### config.mk
export PLATFORM = ihp-sg13g2
export DESIGN_NAME = complex_adder
export DESIGN_NICKNAME = d
export VERILOG_FILES = /design/src/rtl/complex_pkg.sv /design/src/rtl/signed_add_ovf.sv /design/src/rtl/complex_adder.sv
export SDC_FILE = /design/constraint.sdc
export NUM_CORES = 1
export LEC_CHECK = 0
export BUFFER_PORTS_ARGS = -buffer_cell sg13g2_buf_4
export CAP_MARGIN = 0
export CORE_MARGIN = 30
export CORE_UTILIZATION = 54
export DETAILED_ROUTE_END_ITERATION = 8
export GPL_TIMING_DRIVEN = 0
export PLACE_DENSITY_LB_ADDON = 0.25
export SLEW_MARGIN = 20
export SYNTH_ARGS = -nofsm -noshare
export SYNTH_HDL_FRONTEND = slang
export SYNTH_SLANG_ARGS = --single-unit
### constraint.sdc
create_clock -name clk -period 1.95 [get_ports clk]
set_input_delay 0.195 -clock clk [delete_from_list [all_inputs] [get_ports clk]]
set_output_delay 0.195 -clock clk [all_outputs]
set_load 0.005 [all_outputs]
### src/rtl/complex_pkg.sv
// complex_pkg: shared types and helpers for the signed fixed-point complex datapath.
// A complex value is packed {re, im}: real in the MSB half, imag in the LSB half.
// The optional saturating build is selected by COMPLEX_ADDER_SATURATE_EN (see signed_add_ovf).
package complex_pkg;

    // Width of each real/imag component.
    localparam int CPLX_DW = 16;

    // Packed complex word; field order matches the {real, imag} bus layout.
    typedef struct packed {
        logic signed [CPLX_DW-1:0] re;
        logic signed [CPLX_DW-1:0] im;
    } complex_t;

    // Saturation limits for one component.
    localparam logic signed [CPLX_DW-1:0] CPLX_MAX = {1'b0, {(CPLX_DW-1){1'b1}}};
    localparam logic signed [CPLX_DW-1:0] CPLX_MIN = {1'b1, {(CPLX_DW-1){1'b0}}};

    // Split a packed bus word into its components.
    function automatic complex_t cplx_unpack(input logic [2*CPLX_DW-1:0] w);
        complex_t c;
        c.re = w[2*CPLX_DW-1:CPLX_DW];
        c.im = w[CPLX_DW-1:0];
        return c;
    endfunction

    // Join components back into a packed bus word.
    function automatic logic [2*CPLX_DW-1:0] cplx_pack(input complex_t c);
        return {c.re, c.im};
    endfunction

endpackage

### src/rtl/signed_add_ovf.sv
// signed_add_ovf: combinational DW-bit two's-complement add with overflow detect.
// Overflow: both operands share a sign and the DW-bit result sign differs.
// Default build wraps; with COMPLEX_ADDER_SATURATE_EN defined the result clamps
// to the positive or negative limit on overflow. ovf is reported in both builds.
module signed_add_ovf #(
    parameter int DW = 16
) (
    input  logic [DW-1:0] x,
    input  logic [DW-1:0] y,
    output logic [DW-1:0] sum,
    output logic          ovf
);

    localparam logic [DW-1:0] POS_LIMIT = {1'b0, {(DW-1){1'b1}}};
    localparam logic [DW-1:0] NEG_LIMIT = {1'b1, {(DW-1){1'b0}}};

    logic [DW:0]   full_sum;
    logic [DW-1:0] wrap_sum;

    // Sign-extended full-precision sum, then overflow from operand/result signs.
    always_comb begin
        full_sum = {x[DW-1], x} + {y[DW-1], y};
        wrap_sum = full_sum[DW-1:0];
        ovf      = (x[DW-1] == y[DW-1]) && (wrap_sum[DW-1] != x[DW-1]);
    end

`ifdef COMPLEX_ADDER_SATURATE_EN
    // Clamp toward the operands' common sign when the result overflowed.
    always_comb begin
        sum = wrap_sum;
        if (ovf) begin
            sum = x[DW-1] ? NEG_LIMIT : POS_LIMIT;
        end
    end
`else
    // Two's-complement wrap: keep the low DW bits.
    always_comb begin
        sum = wrap_sum;
    end

    // Limits are only used by the saturating build.
    logic unused_limits;
    assign unused_limits = ^{POS_LIMIT, NEG_LIMIT};
`endif

endmodule

### src/rtl/complex_adder.sv
// complex_adder: registered adder for packed signed complex operands {re, im}.
// One result per cycle, latency one clock, no backpressure.
// Handshake: in_valid=1 at a rising edge captures a/b; after that edge
// out_valid=1 and c/ovf_real/ovf_imag carry the sum. in_valid=0 at an edge
// gives out_valid=0 and leaves c and the flags unchanged. rst (synchronous,
// active-high) wins over in_valid and clears all outputs.
// Build option: COMPLEX_ADDER_SATURATE_EN selects saturating lanes.
module complex_adder
    import complex_pkg::*;
#(
    parameter int DW = CPLX_DW
) (
    input  logic            clk,
    input  logic            rst,
    input  logic            in_valid,
    input  logic [2*DW-1:0] a,
    input  logic [2*DW-1:0] b,
    output logic [2*DW-1:0] c,
    output logic            out_valid,
    output logic            ovf_real,
    output logic            ovf_imag
);

    complex_t a_c;
    complex_t b_c;
    complex_t sum_c;
    logic     ovf_re_d;
    logic     ovf_im_d;

    complex_t c_q;
    logic     valid_q;
    logic     ovf_re_q;
    logic     ovf_im_q;

    // Unpack the bus words into components.
    always_comb begin
        a_c = cplx_unpack(a);
        b_c = cplx_unpack(b);
    end

    signed_add_ovf #(.DW(DW)) u_lane_re (
        .x   (a_c.re),
        .y   (b_c.re),
        .sum (sum_c.re),
        .ovf (ovf_re_d)
    );

    signed_add_ovf #(.DW(DW)) u_lane_im (
        .x   (a_c.im),
        .y   (b_c.im),
        .sum (sum_c.im),
        .ovf (ovf_im_d)
    );

    // Output register: capture on in_valid, hold otherwise, clear on reset.
    always_ff @(posedge clk) begin
        if (rst) begin
            c_q      <= '0;
            valid_q  <= 1'b0;
            ovf_re_q <= 1'b0;
            ovf_im_q <= 1'b0;
        end else begin
            valid_q <= in_valid;
            if (in_valid) begin
                c_q      <= sum_c;
                ovf_re_q <= ovf_re_d;
                ovf_im_q <= ovf_im_d;
            end
        end
    end

    assign c         = cplx_pack(c_q);
    assign out_valid = valid_q;
    assign ovf_real  = ovf_re_q;
    assign ovf_imag  = ovf_im_q;

endmodule

Word level (Yosys, flattened, before mapping)
Cells that the tools add are included.
{"block": "op_classes", "reduce_logical": 2, "addsub": 2, "eq_ne": 4}
{"cell": "adder 16 bit", "count": 2}
{"cell": "== test 1 bit", "count": 2}
{"cell": "logical AND 1 bit", "count": 2}
{"cell": "!= test 1 bit", "count": 2}
{"block": "totals", "ff_bits": 35, "output_inout_bits": 35, "inputBits": 67}

Depth between registers and ports, before layout
Gate-level depths: netlist of run 1.
{"block": "logic_depth", "depth_word": 3, "ltp_mapped": 12}

Hierarchy
Synthesis of run 1 repeated with hierarchy kept, for this count alone.
{"block": "hier_totals", "hier_cells": 379, "hier_area_um2": 5428.5}
{"module": "complex_adder", "n_inst": 1, "area_each_um2": 2957.5, "cells_each": 151}
{"module": "signed_add_ovf", "n_inst": 2, "area_each_um2": 1235.5, "cells_each": 114}

Worst setup path before layout of run 1
Ideal clock, no wire load.
{"block": "synth_timing", "path_kind": "input to register", "from": "in a[2]", "to": "reg c_q, in the netlist c[13]", "slack_ps": 259, "setup_time_ps": 121, "t_required_ps": 1829, "arrival_ps": 1570, "path_stages": 12, "path_cell_list": "buf_4 o21ai_1 a21o_1 a21o_1 buf_8 a221oi_1 nor4_2 a221oi_1 a21oi_2 nor2_1 nor4_2 nand3b_1"}
{"block": "synth_via", "elab_chain_cells": 1}
{"item": "start: declaration", "line_no": "complex_adder.sv:16", "source": "input logic [2*DW-1:0] a,"}
{"item": "adder 16 bit", "line_no": "signed_add_ovf.sv:22", "source": "full_sum = {x[DW-1], x} + {y[DW-1], y};"}
{"item": "end signal: assignment", "line_no": "complex_adder.sv:65", "source": "c_q <= sum_c;"}
{"item": "end: declaration", "line_no": "complex_adder.sv:30", "source": "complex_t c_q;"}
Every way passes these cells.
A chain may end at the register's enable or synchronous reset.

Final worst setup path of run 1
{"block": "layout_timing", "from": "in b[0]", "to": "reg ovf_im_q, in the netlist ovf_imag"}
{"block": "layout_via", "elab_chain_cells": 3}
{"item": "start: declaration", "line_no": "complex_adder.sv:17", "source": "input logic [2*DW-1:0] b,"}
{"item": "adder 16 bit", "line_no": "signed_add_ovf.sv:22"}
{"item": "!= test 1 bit", "line_no": "signed_add_ovf.sv:24", "source": "ovf = (x[DW-1] == y[DW-1]) && (wrap_sum[DW-1] != x[DW-1]);"}
{"item": "logical AND 1 bit", "line_no": "signed_add_ovf.sv:24"}
{"item": "end signal: assignment", "line_no": "complex_adder.sv:67", "source": "ovf_im_q <= ovf_im_d;"}
{"item": "end: declaration", "line_no": "complex_adder.sv:33", "source": "logic ovf_im_q;"}
Every way passes these cells.

==> run metrics, run 1 <==
outcome completed; worst path cell trace buf_4 -> a21o_1 -> a21oi_2 -> a21o_1 -> buf_8 -> a221oi_1 -> nor4_2 -> a221oi_1 -> nor3_1 -> nor3_1 -> a21oi_1 -> a21oi_1; first-pass GRT wire length approximately 22 mm; Max Freq between 500 and 600 MHz; Layout area overhead 31.9%; Initial Utilization 55.7%; total gr overflow 0; layout net count between 600 and 700; fin. max-slew vios 0; antenna diode count 0; Post-Syn Area between 5000 and 6000 sq um; tap cells 0; WL per Instance between 20 and 30 microns; Final Critical Period approximately 1.8 ns; hold crit path type in2reg; fin area approximately 7300 sq um; Root Driver buf_4; Setup WS post-layout roughly 0.14 ns; Final Hold Violating Endpoints 0; clk slew on worst S/H paths ~0.040 ns; all-layer global routing usage 7.59%; Layout Utilization about three quarters; final setup fails 0; drt first pass iters 4; worst-margin pin slew 0.377 ns; number of remaining DRC errors 0; Die Y between 150 and 200 microns; vias in the first global route 3271; CP arrival about 1.9 ns; Post-Route Skew 0 ns; vias 3260; hpwl dp approximately 12 mm; cell with the most instances after synthesis nor2_1; Max stage delay cell, worst path nor4_2; min-delay src rst; crit path buf inv count 2; kind of critical path in2reg; hold_ws between 0.1 and 0.15 ns; Max Cap Violations 0; largest net degree at the start of global routing 9; Post-Route WL ~14 mm; Primary FF master, synth dfrbpq_1; CTS Buffer Depth 2; Seq cells post-synth 35; share of layout cells above drive strength 1 approximately a fifth; die area about 26000 sq um; Core Rows 26; clock sink count 35; Max VDD drop roughly 3.5 mV; Synth top cells by count nor2_1, a21oi_1, xnor2_1; leakage power total 208 nW; register area share after synthesis a little under a third; cts repair resizes 0; Critical Path RT slightly above 2 ns; via/cell ratio 5.79; Critical Path Fanout Max 7; Synth area leader dfrbpq_1; Rel. slew slack between 80% and 90%; post-synthesis cell type count 30; # IOs 102; initial antenna violation count 0; Post-CTS Setup Repair Bufs 0; CTS tree built; DR iter-0 viols approximately 150; startpoint types primary input; top cell family by delay on the critical path compound AO/OA/AOI/OAI gates; critical path capture point type flop; post-synthesis cell count 416; pwr/cell area roughly 270 nW/um^2; synthesized area per cell ~13 sq um; Die W roughly 160 microns; Final ANT Viol Nets 0; port bufs around 90; Yosys warnings 1; CP startpoint b[0]; DP Area 7120 sq um; unrepaired setup endpoints after global routing no; pre-CTS setup slack -0.0630 ns; GPL Wtd Cong 0.560; Synth top area share 31.1%; Core Area 9910 sq um; Clock Latency Late Sink 0.22 ns; H-tree depth 3; worst r2r src c[28]; largest cells by area after synthesis dfrbpq_1, xnor2_1, a21oi_1; CP peak stage delay approximately 0.36 ns; Tcrit/Tclk final between 90% and 100%; max-fanout violation count 0; CTS Buf Count 9; cts hold-fix bufs 0
==> worst register-to-register path: cells and delay by family, from the launching register on <==
family           cells  stage delay [ns]
AO/OA/AOI/OAI        1             0.05
AND/OR/NAND/NOR      2             0.19
flip-flops           1             0.20
==> state kept, by name, summed over array words and instances, names as in the netlist <==
register and flops:
out_valid 1, ovf_imag 1, c 32, ovf_real 1
==> stage by stage <==
stage	total power [mW]	instances	TNS [ns]
after floorplan	1.39	450	0
after global placement	1.61	538	0
after detailed placement	1.64	549	-0.162
after CTS	1.99	563	0
after global routing	2.07	563	0
final	1.98	563	0
==> cells by family (layout without fill, tap and decap cells) <==
kind of cell / count (synthesis) / count (layout) / synth area share [%]
AND/OR/NAND/NOR: 170 / 170 / 27.0
AO/OA/AOI/OAI: 108 / 108 / 19.5
XOR/XNOR: 56 / 56 / 14.7
buffers and inverters: 46 / 159 / 7.60
flip-flops: 35 / 35 / 31.1
other: 1 / 35 / 0.132
==> where the power goes <==
part | switching, mW | internal [mW] | total (mW)
sequential | 0.0239 | 1.05 | 1.08
combinational | 0.276 | 0.279 | 0.555
clock | 0.176 | 0.177 | 0.352
total | 0.475 | 1.51 | 1.98
==> layer usage <==
metal   track usage (%)  wire length (microns)
Metal4            0.156                    452
Metal2             19.9                   7990
Metal5                0                      0
Metal3             11.3                   6050
==> cells in the final DEF, fill, tap and decap left out, types with 7 or more instances in the layout <==
cell type,instances
nand2_1,30
xor2_1,10
nor2_1,57
and2_1,11
buf_4,100
nand3_1,21
nor3_1,12
inv_1,25
a21o_1,7
o21ai_1,29
tiehi,35
a21oi_1,55
nor2b_1,11
xnor2_1,46
a221oi_1,9
dfrbpq_1,35
nand4_1,7
buf_1,27
==> cell type report <==
type / count / area [sq um]
plain buffers: 26 / 310
clock buffers: 9 / 131
clock inverters: 5 / 27.2
fillers: 508 / 2630
inverters: 20 / 109
multi-input cells: 334 / 3380
flip-flops and latches: 35 / 1710
tie cells: 35 / 254
repair buffers: 99 / 1360
==> path summary, 6_finish.rpt <==
path	to	cells after the start	slack [ns]
max	ovf_imag	12	0.14
min reg2reg	c[26]	2	0.31
max reg2reg	c[28]	3	1.40
min	out_valid	2	0.13
Note: power is estimated with default switching activity, not from simulation.
==> inputs of run 2 (changes only) <==
==> constraint.sdc (replaced) <==
create_clock -name clk -period 1.75 [get_ports clk]
set_input_delay 0.175 -clock clk [delete_from_list [all_inputs] [get_ports clk]]
set_output_delay 0.175 -clock clk [all_outputs]
set_load 0.005 [all_outputs]
==> run 2 against run 1 <==
Against the previous run:
- final area grew 0.60%
- combinational power rose by 13%
- non-clock buffer count is 4 higher
- highest routed layer is now Metal5
- critical endpoint unchanged
- via count about the same
- sequential power increased by 11%
==> run metrics, run 2 (same netlist as run 1, synthesis figures left out) <==
Final ANT Viol Nets 0; Layout area overhead 32.7%; pre-CTS setup slack -0.243 ns; Max Freq 618 MHz; hpwl dp between 10 and 15 mm; number of remaining DRC errors 0; clock sink count 35; Critical Path Fanout Max 6; via/cell ratio 5.75; Max Cap Violations 0; # IOs 102; share of layout cells above drive strength 1 a little over 20%; Critical Path RT around 1.9 ns; tap cells 0; GPL Wtd Cong around 0.56; port bufs slightly below 90; antenna diode count 0; Layout Utilization between 70% and 80%; H-tree depth 3; clk slew on worst S/H paths 0.04 ns; drt first pass iters 4; CTS Buf Count 9; critical path capture point type flop; Setup WS post-layout around 0.13 ns; Initial Utilization around 56%; die area approximately 26000 sq um; total gr overflow 0; pwr/cell area 303 nW/um^2; worst path cell trace buf_4 -> a21o_1 -> a21oi_2 -> a21o_1 -> buf_8 -> a221oi_1 -> nor4_2 -> a221oi_1 -> nor3_1 -> nor3_1 -> a21oi_1 -> a21oi_1; final setup fails 0; hold crit path type in2reg; WP depth 12; layout net count roughly 630; vias roughly 3300; total power approximately 2.2 mW; CTS Buffer Depth 2; CP arrival roughly 1.7 ns; Tcrit/Tclk final 92.5%; Min-Delay Path Depth 2; startpoint types primary input; fill count roughly 510; Largest register FFs 32; Max stage delay cell, worst path nor3_1; Die Y roughly 160 microns; CTS tree built; all-layer global routing usage 7.60%; crit path buf inv count 2; unrepaired setup endpoints after global routing no; initial antenna violation count 0; Non-Filler Instances between 500 and 600; Final Hold Violating Endpoints 0; kind of critical path in2reg; Rel. slew slack around 85%; CP startpoint b[0]; Post-Route Skew 0 ns; leakage power total 206 nW; fin. max-slew vios 0; vias in the first global route about 3300; worst-margin pin slew roughly 0.38 ns; CP peak stage delay 0.30 ns; Core Area 9910 sq um; most common cell after layout, fill and taps aside buf_4; Final Critical Period approximately 1.6 ns; largest net degree at the start of global routing 9; Core Rows 26; DR iter-0 viols 153; Inst Count DP between 500 and 600; Post-Route WL around 15 mm; Die W 161 microns; Root Driver buf_4; max-fanout violation count 0; first-pass GRT wire length 22.1 mm; Worst Reg2Reg Path Length in Cells 3; Max VDD drop roughly 3.9 mV; sum of negative setup slack 0 ns; most frequent cells in the layout buf_4, nor2_1, a21oi_1, xnor2_1; worst r2r src c[28]; Clock Latency Late Sink ~0.22 ns; WL per Instance roughly 26 microns; outcome completed; min-delay src rst; top cell family by delay on the critical path compound AO/OA/AOI/OAI gates
==> run 2: cell types whose count changed in the layout (fill, tap and decap cells not counted) <==
cell,change
a21oi_1,-2
buf_1,+4
nor2_2,+1
nor2_1,-1
a21oi_2,+2
==> run 2: per-layer routing <==
metal   GRT usage, %  up-vias  wire [microns]
Metal1             -     1722               -
Metal3          11.3       80            6090
Metal2          19.9     1454            8050
Metal4         0.156        2             442
Metal5             0        -               6
==> run 2: timing repair <==
| action | in CTS | in global routing |
|---|---|---|
| setup buffers | 1 | 3 |
| pin swaps | 1 | 1 |
| gates cloned | 0 | 0 |
| endpoints found under the setup margin | 3 | 2 |
| hold buffers | 0 | 0 |
| gates resized for setup | 0 | 3 |
==> run 2: metrics by stage <==
| step | area (sq um) | hold slack, ns |
|---|---|---|
| after global routing | 7320 | 0.0988 |
| after global placement | 7040 | 0.293 |
| final | 7320 | 0.110 |
| after detailed placement | 7120 | 0.296 |
| after CTS | 7290 | 0.102 |
| after floorplan | 5760 | 0.245 |
==> run 2: power breakdown <==
group	switching [mW]	internal, mW
combinational	0.310	0.316
clock	0.195	0.197
sequential	0.0268	1.17
==> run 2: final cells by class <==
cell class	instances	area, sq um	area share (%)
Buffer	26	310	4.24
Clock buffer	9	131	1.78
Clock inverter	5	27.2	0.372
Inverter	20	109	1.49
Multi-Input combinational cell	334	3390	46.3
Sequential cell	35	1710	23.4
Tie cell	35	254	3.47
Timing Repair Buffer	103	1390	18.9
==> run 2: final timing paths <==
kind / slack (ns) / endpoint
min: 0.11 / out_valid
max reg2reg: 1.20 / c[28]
min reg2reg: 0.30 / c[26]
max: 0.13 / ovf_imag
==> run 2: worst register-to-register path: stages (launching register included) <==
cell,delay [ns]
dfrbpq_1,0.20
nor2b_1,0.11
a21oi_1,0.05
nor2_1,0.08
